[src/rtl/pp_acc_pkg.sv]
// Shared types and elaboration helpers for the partial-product accumulator.
// Parameter legality is checked by each instantiating module against params_ok().
package pp_acc_pkg;

  typedef enum logic [1:0] {
    IDLE  = 2'd0,
    ACCUM = 2'd1,
    HOLD  = 2'd2
  } pp_state_t;

  // Width of a fully shifted term, plus one spare bit so the adder sees a clean zero MSB.
  function automatic int term_width(input int in_w, input int digit_w, input int shift_w);
    return in_w + digit_w * ((1 << shift_w) - 1) + 1;
  endfunction

  function automatic bit params_ok(input int in_w, input int acc_w, input int terms);
    return (acc_w >= in_w) && (terms >= 1);
  endfunction

endpackage

[src/rtl/pp_shift_align.sv]
// Zero-extends a partial product and shifts it left by a whole number of digits.
// Purely combinational: one candidate per possible shift, then a select.
module pp_shift_align
  import pp_acc_pkg::*;
#(
  parameter int IN_W    = 16,
  parameter int DIGIT_W = 4,
  parameter int SHIFT_W = 2,
  parameter int TERM_W  = term_width(IN_W, DIGIT_W, SHIFT_W)
) (
  input  logic [IN_W-1:0]    in_data,
  input  logic [SHIFT_W-1:0] in_shift,
  output logic [TERM_W-1:0]  term
);

  localparam int NSHIFT = 1 << SHIFT_W;

  logic [TERM_W-1:0] ext;
  logic [TERM_W-1:0] cand [NSHIFT];

  assign ext = {{(TERM_W-IN_W){1'b0}}, in_data};

  for (genvar gi = 0; gi < NSHIFT; gi++) begin : g_cand
    assign cand[gi] = ext << (gi * DIGIT_W);
  end

  assign term = cand[in_shift];

endmodule

[src/rtl/pp_accumulator.sv]
// Accumulates digit-aligned partial products into a wide sum with sticky overflow,
// then holds the result on a valid/ready output until the consumer takes it.
module pp_accumulator
  import pp_acc_pkg::*;
#(
  parameter int IN_W    = 16,
  parameter int DIGIT_W = 4,
  parameter int SHIFT_W = 2,
  parameter int ACC_W   = 32,
  parameter int TERMS   = 4
) (
  input  logic               clk,
  input  logic               rst_n,
  input  logic               start,
  input  logic               in_valid,
  output logic               in_ready,
  input  logic [IN_W-1:0]    in_data,
  input  logic [SHIFT_W-1:0] in_shift,
  input  logic               in_last,
  output logic               out_valid,
  input  logic               out_ready,
  output logic [ACC_W-1:0]   out_data,
  output logic               out_ovf,
  output logic               busy
);

  localparam int TERM_W = term_width(IN_W, DIGIT_W, SHIFT_W);
  localparam int SUM_W  = ((ACC_W > TERM_W) ? ACC_W : TERM_W) + 1;
  localparam int CNT_W  = (TERMS > 1) ? $clog2(TERMS) : 1;

  if (!params_ok(IN_W, ACC_W, TERMS)) begin : g_param_check
    $error("pp_accumulator: requires ACC_W >= IN_W and TERMS >= 1");
  end

  pp_state_t          state_reg, state_next;
  logic [ACC_W-1:0]   acc_reg;
  logic               ovf_reg;
  logic [CNT_W-1:0]   cnt_reg;
  logic [ACC_W-1:0]   out_data_reg;
  logic               out_ovf_reg;

  logic [TERM_W-1:0]  term;
  logic [SUM_W-1:0]   sum;
  logic               sum_hi;
  logic               clear;
  logic               beat;
  logic               final_beat;

  pp_shift_align #(
    .IN_W    (IN_W),
    .DIGIT_W (DIGIT_W),
    .SHIFT_W (SHIFT_W),
    .TERM_W  (TERM_W)
  ) u_align (
    .in_data  (in_data),
    .in_shift (in_shift),
    .term     (term)
  );

  assign sum    = {{(SUM_W-ACC_W){1'b0}}, acc_reg} + {{(SUM_W-TERM_W){1'b0}}, term};
  assign sum_hi = |sum[SUM_W-1:ACC_W];

  // A start in HOLD only counts when the result is being taken in the same cycle.
  assign clear = start && ((state_reg == IDLE) || (state_reg == ACCUM) ||
                           ((state_reg == HOLD) && out_ready));
  assign beat       = (state_reg == ACCUM) && in_valid && !start;
  assign final_beat = beat && (in_last || (cnt_reg == CNT_W'(TERMS - 1)));

  always_ff @(posedge clk or negedge rst_n) begin
    if (!rst_n) begin
      state_reg <= IDLE;
    end else begin
      state_reg <= state_next;
    end
  end

  always_comb begin
    state_next = state_reg;
    case (state_reg)
      IDLE: begin
        if (start) state_next = ACCUM;
      end
      ACCUM: begin
        if (start)           state_next = ACCUM;
        else if (final_beat) state_next = HOLD;
      end
      HOLD: begin
        if (out_ready) state_next = start ? ACCUM : IDLE;
      end
      default: state_next = IDLE;
    endcase
  end

  always_comb begin
    in_ready  = 1'b0;
    out_valid = 1'b0;
    busy      = 1'b0;
    case (state_reg)
      ACCUM: begin
        in_ready = 1'b1;
        busy     = 1'b1;
      end
      HOLD: begin
        out_valid = 1'b1;
        busy      = 1'b1;
      end
      default: ;
    endcase
  end

  always_ff @(posedge clk or negedge rst_n) begin
    if (!rst_n) begin
      acc_reg      <= '0;
      ovf_reg      <= 1'b0;
      cnt_reg      <= '0;
      out_data_reg <= '0;
      out_ovf_reg  <= 1'b0;
    end else if (clear) begin
      acc_reg <= '0;
      ovf_reg <= 1'b0;
      cnt_reg <= '0;
    end else if (beat) begin
      acc_reg <= sum[ACC_W-1:0];
      ovf_reg <= ovf_reg | sum_hi;
      cnt_reg <= cnt_reg + CNT_W'(1);
      // The result registers capture the post-update value so HOLD shows the final sum.
      if (final_beat) begin
        out_data_reg <= sum[ACC_W-1:0];
        out_ovf_reg  <= ovf_reg | sum_hi;
      end
    end
  end

  assign out_data = out_data_reg;
  assign out_ovf  = out_ovf_reg;

endmodule

[config.mk]
export PLATFORM = asap7
export DESIGN_NAME = pp_accumulator
export DESIGN_NICKNAME = d
export VERILOG_FILES = /design/src/rtl/pp_acc_pkg.sv /design/src/rtl/pp_shift_align.sv /design/src/rtl/pp_accumulator.sv
export SDC_FILE = /design/constraint.sdc
export NUM_CORES = 1
export LEC_CHECK = 0
export ABC_AREA = 1
export ABC_CLOCK_PERIOD_IN_PS = 270
export BUFFER_PORTS_ARGS = -buffer_cell BUFx2_ASAP7_75t_R
export CAP_MARGIN = 10
export CORE_MARGIN = 1.5
export CORE_UTILIZATION = 54
export CORNER = BC
export CTS_CLUSTER_DIAMETER = 25
export CTS_CLUSTER_SIZE = 8
export DETAILED_ROUTE_END_ITERATION = 10
export PLACE_DENSITY = 0.76
export SETUP_SLACK_MARGIN = 5.0
export SLEW_MARGIN = 0
export SYNTH_ARGS = -nofsm -noshare
export SYNTH_HDL_FRONTEND = slang
export SYNTH_SLANG_ARGS = --single-unit
[constraint.sdc]
# times in ps, capacitances in fF
create_clock -name clk -period 270 [get_ports clk]
set_clock_uncertainty 5 [all_clocks]
set_input_delay 27 -clock clk [delete_from_list [all_inputs] [get_ports clk]]
set_output_delay 27 -clock clk [all_outputs]
set_load 2 [all_outputs]
==> results of run 1 <==
==> worst max path at each step <==
stage | cells past startpoint | startpoint | to
6_report | 10 | acc_reg[17] | acc_reg[30]
3_5_place_dp | 14 | in_shift[0] | acc_reg[20]
5_1_grt | 12 | acc_reg[0] | out_data[18]
2_1_floorplan | 14 | in_shift[1] | acc_reg[29]
4_1_cts | 10 | acc_reg[17] | acc_reg[29]
3_3_place_gp | 14 | in_shift[0] | acc_reg[20]
==> layout by cell type, fill, tap and decap left out, types with 2 or more instances in the layout <==
cell / instances
INVx1: 170
BUFx3: 133
NAND2x1: 125
AOI21x1: 106
OAI21x1: 92
NOR2x1: 74
DFFASRHQNx1: 70
TIEHIx1: 70
BUFx2: 67
AND2x2: 38
XOR2x2: 36
AO21x1: 34
NAND2x2: 22
AND3x1: 17
NOR2x2: 17
BUFx6f: 15
NAND3x1: 10
NOR3x1: 10
AO32x1: 10
OA21x2: 9
BUFx4: 9
INVx2: 6
OAI22x1: 5
AND3x4: 3
XNOR2x2: 3
AO22x1: 3
INVx5: 2
AND2x4: 2
OR3x1: 2
==> power groups by stage <==
stage,clock (mW),combinational (mW),sequential [mW]
finish,0.282,0.830,0.426
global route,0.295,0.867,0.429
CTS,0.282,0.833,0.426
detailed placement,0,0.829,0.434
global placement,0,0.824,0.434
floorplan,0,0.600,0.432
==> layout make-up <==
cell class	count	area, um^2	area share, %
clock inverter	2	0.190	0.147
tie	70	3.06	2.37
inverter	177	7.89	6.10
timing repair buffer	213	18.6	14.3
sequential	70	26.5	20.5
multi-input combinational	625	68.7	53.1
tap	102	2.97	2.30
clock buffer	13	1.47	1.14
==> logic make-up (layout without fill, tap and decap cells) <==
logic type | count (synthesis) | in the layout | share of synthesized area, %
compound gates | 260 | 260 | 27.6
xor+xnor | 41 | 41 | 6.20
fa+ha+maj | 1 | 1 | 0.191
buf+inv | 207 | 405 | 10.8
flops | 70 | 70 | 24.9
other cells | 1 | 70 | 0.0410
simple gates | 323 | 323 | 30.3
==> metal layers <==
metal | share of wire (%) | wire, um | vias up | GRT usage, %
M1 | - | - | 3288 | -
M2 | 36 | 861 | 4567 | 22.8
M3 | 54 | 1300 | 368 | 23.3
M4 | 6.9 | 166 | 56 | 2.09
M5 | 2.5 | 60 | 0 | 1.82
M6 | 0 | 0 | 0 | 0
M7 | 0 | 0 | - | 0
==> what timing repair did <==
item / CTS / global route
setup buffers: 0 / 0
endpoints found under the hold margin: 21 / 3
hold buffers: 5 / 1
==> critical path, stage by stage, from the launching register on <==
cell and delay (ps):
DFFASRHQNx1 54, INVx1 24, OAI21x1 18, NAND2x2 18, NOR2x1 21, NAND2x2 19, NOR3x1 16, OAI21x1 15
AOI21x1 13, XOR2x2 24, OAI21x1 9
==> through the flow <==
stage / setup WS [ps] / std cells
4_1_cts: 18.7 / 1271
3_3_place_gp: -17.2 / 1251
2_1_floorplan: 6.13 / 972
5_1_grt: 7.62 / 1272
3_5_place_dp: -21.3 / 1251
6_report: 15.0 / 1272
==> flow_summary.toml, run 1 <==
[floorplanning]
die_area_um2 = 291
die_x_um = 17.0
initial_core_util_pct = 55.3
core-area_um2 = 193
pin_count = 60
die_y_um = 17.0
rows = 51

[placement]
finalWeightedCongestion = 0.609
io_buffers = 59
dp_hpwl_mm = 2.01
postPlaceCellArea_um2 = 127

[layout]
diodes = 0
syn_to_final_growth_pct = 21.4
final_area_um2 = 129
final_nets = 1191
final_layout_size_suffix_gt1_share_pct = 31.4
n_fill_cell = 1112
final_util_pct = 67.2

[pwr]
clock_power_share_pct = 18.3
switchingPower_mw = 0.651
power_density_nw_per_um2 = 11900
seqPwrFrac_pct = 27.7
comb_power_share_pct = 54.0
p_sw_share_pct = 42.3
intPower_mw = 0.887
leakagePower_nw = 78.7
ir_drop_mv = 2.90
total_power_mw = 1.54

[drt]
num_vias = 8279
antenna_left = 0
drt_iter0_markers = 87
drc = 0
drt_wl_total_mm = 2.39
vias_per_cell = 6.51
wl_per_cell_um = 1.88
drt-pass1-iter-count = 4

[sta]
tightest_slew_ps = 117
fin_crit_ps = 255
whs_ps = 1.88
maxSlewHeadroom_pct = 63.5
tns_ps = 0
max_freq_mhz = 3920
rsz0062_at_grt = "false"
post-route-period-util_pct = 94.4
final_max_slew_viol_count = 0
finalHoldViolCount = 0
finalSetupViolations = 0

[setup_path]
worst_ep_required_time_ps = 299
critical_path_class = "reg2reg"
reg2reg_depth = 10
rr_startpoint = "acc_reg[17]"
critPathLaunchType = "flop"
cp-end-kind = "flop"
r2r_end = "acc_reg[30]"
r2r_setup_slack_ps = 15
cp_max_fo = 4
worstPathArrival_ps = 284

[clocking]
clk_latency_ps = 49
cts_inserted_buffers = 9
cts_tree = "built"
cts_buffer_depth = 2
cts.repair.resized = 0
clk_pin_slew_ps = 18
clock-root-buffer = "BUFx4"
clkSinkCount = 70
htree_levels = 3

[global_routing]
grt_use_total_pct = 10.4
grt_max_degree = 68
grt_first_pass_wirelength_mm = 3.85
grt_overflow = 0
grt_pass1_vias = 7766

[hold_path]
worstHoldPathCells = 4
min_from = "out_ready"
holdPathEnd = "state_reg[1]"
worstHoldPathType = "in2reg"

[logic_synthesis]
synth_top_area_cell = "DFFASRHQNx1"
yosysWarnings = 1
synth.cell_area_um2 = 107
synth_flop_cell = "DFFASRHQNx1"
yosys-top-cells-count = "171 x INVx1, 126 x NAND2x1, 106 x AOI21x1"
postSynthAreaPerCell_um2 = 0.118
ys_seq_area_share_pct = 24.9
ys_async_sr_fraction_pct = 100
yosys-top-cells-area = "DFFASRHQNx1 25%, AOI21x1 12%, NAND2x1 10%, OAI21x1 10%, INVx1 7.0%"
synthCells = 903
yosysMostFrequentCell = "INVx1"
synth_cell_types = 37
ys_seq_elements = 70
yosysTopAreaCellShare_pct = 24.9

[run]
max_cap_viol_count = 0

[status]
status = "completed"
Note: power is estimated with default switching activity, not from simulation.
==> inputs of run 2 (changes only) <==
- CTS_BUF_LIST: unset -> BUFx16f_ASAP7_75t_R
- RECOVER_POWER: unset -> 100
- SLEW_MARGIN: 0 -> 20
==> flow_summary.toml, run 2 (synthesis results as in run 1) <==
[sta]
max_freq_mhz = 3840
whs_ps = 0.933
maxSlewHeadroom_pct = 24.1
finalHoldViolCount = 0
fin_crit_ps = 261
rsz0062_at_grt = "true"
tightest_slew_ps = 243
tns_ps = 0
finalSetupViolations = 0
post-route-period-util_pct = 96.5
final_max_slew_viol_count = 0

[global_routing]
grt_overflow = 0
grt_use_total_pct = 10.5
grt_first_pass_wirelength_mm = 3.87
grt_pass1_vias = 7827
grt_max_degree = 68

[floorplanning]
die_area_um2 = 291
die_y_um = 17.0
initial_core_util_pct = 55.3
die_x_um = 17.0
pin_count = 60
rows = 51
core-area_um2 = 193

[drt]
wl_per_cell_um = 1.90
drt_iter0_markers = 66
num_vias = 8296
vias_per_cell = 6.54
antenna_left = 0
drc = 0
drt_wl_total_mm = 2.42
drt-pass1-iter-count = 4

[layout]
n_fill_cell = 1105
final_area_um2 = 131
diodes = 0
final_layout_size_suffix_gt1_share_pct = 30.9
syn_to_final_growth_pct = 22.4
multi_input_area_um2 = 68.7
mostFrequentLayoutCell = "INVx1"
final_nets = 1187
regArea_um2 = 26.5
layout_common_cells = "173 x INVx1, 124 x NAND2x1, 124 x BUFx3, 106 x AOI21x1, 92 x OAI21x1"

[pwr]
total_power_mw = 1.75
ir_drop_mv = 5.26
power_density_nw_per_um2 = 13400
leakagePower_nw = 80.0

[run]
max_cap_viol_count = 0

[setup_path]
critical_path_class = "in2reg"
worst_ep_required_time_ps = 286
cp-end-kind = "flop"
cp_max_fo = 27
critPathLaunchType = "input port"
worstPathArrival_ps = 276

[clocking]
cts_inserted_buffers = 9
clk_latency_ps = 38
clock-root-buffer = "BUFx16f"
cts_setup_buffers = 0
cts_tree = "built"
clkSinkCount = 70
htree_levels = 3
cts_buffer_depth = 2
clk_pin_slew_ps = 9

[placement]
dp_hpwl_mm = 2.01
io_buffers = 59
postPlaceCellArea_um2 = 127
finalWeightedCongestion = 0.609

[status]
status = "completed"

[hold_path]
worstHoldPathType = "in2async"
==> run 2: changes by cell type in the layout (fill, tap and decap cells not counted), sizes merged <==
| cell | before | now |
|---|---|---|
| INV | 179 | 183 |
| BUF | 226 | 218 |
==> run 2: per-layer routing <==
| layer | part of all wire, % | track usage (%) | vias up | wire length, um |
|---|---|---|---|---|
| M1 | - | - | 3279 | - |
| M2 | 36 | 22.8 | 4571 | 866 |
| M3 | 54 | 23.6 | 388 | 1310 |
| M4 | 6.9 | 1.79 | 58 | 167 |
| M5 | 2.9 | 2.14 | 0 | 70 |
| M6 | 0 | 0 | 0 | 0 |
| M7 | 0 | 0 | - | 0 |
==> run 2: final cells by class <==
type                            instances  area share, %
Timing Repair Buffer                  209           13.9
Inverter                              177           6.03
Sequential cell                        70           20.3
Clock buffer                            9           2.21
Multi-Input combinational cell        625           52.6
Tap cell                              102           2.28
Clock inverter                          6          0.302
Tie cell                               70           2.35
==> run 2: final timing paths <==
check                          endpoint          from  slack, ps  depth (start not counted)
setup / recovery           out_data[31]   in_shift[0]          9                         15
hold / removal              acc_reg[19]         rst_n        0.9                          3
setup reg to reg            acc_reg[20]    acc_reg[0]         14                         12
hold reg to reg            out_data[18]  out_data[18]         34                          1
max in group asynchronous  out_data[11]         rst_n        152                          3
min in group clk           state_reg[1]     out_ready          4                          3
==> run 2: power breakdown <==
group | switching [mW] | internal [mW]
registers | 0.0374 | 0.392
clock network | 0.182 | 0.311
logic | 0.467 | 0.362
==> run 2: worst max-delay path: stages <==
cell and delay, ps:
BUFx2 18, BUFx6f 24, NAND2x1 27, AOI21x1 17, XOR2x2 29, AND2x2 18
AND2x2 21, INVx2 8, NOR2x2 11, NAND2x2 8, INVx1 9, OAI21x1 12
AOI21x1 16, OAI21x1 9, NAND2x1 9
==> run 2: repair_timing <==
action                     CTS  global route
setup endpoints to repair    0            12
resized for setup            0             3
hold buffers                 2             0
hold endpoints to repair     3             0
==> run 2: through the flow <==
stage / std cells / utilization [%] / setup WS, ps
floorplan: 972 / - / 6.13
global placement: 1251 / 66.1 / -17.2
detailed placement: 1251 / 66.1 / -21.3
CTS: 1268 / 67.9 / 15.2
global route: 1268 / 67.8 / 1.97
finish: 1268 / 67.8 / 9.35
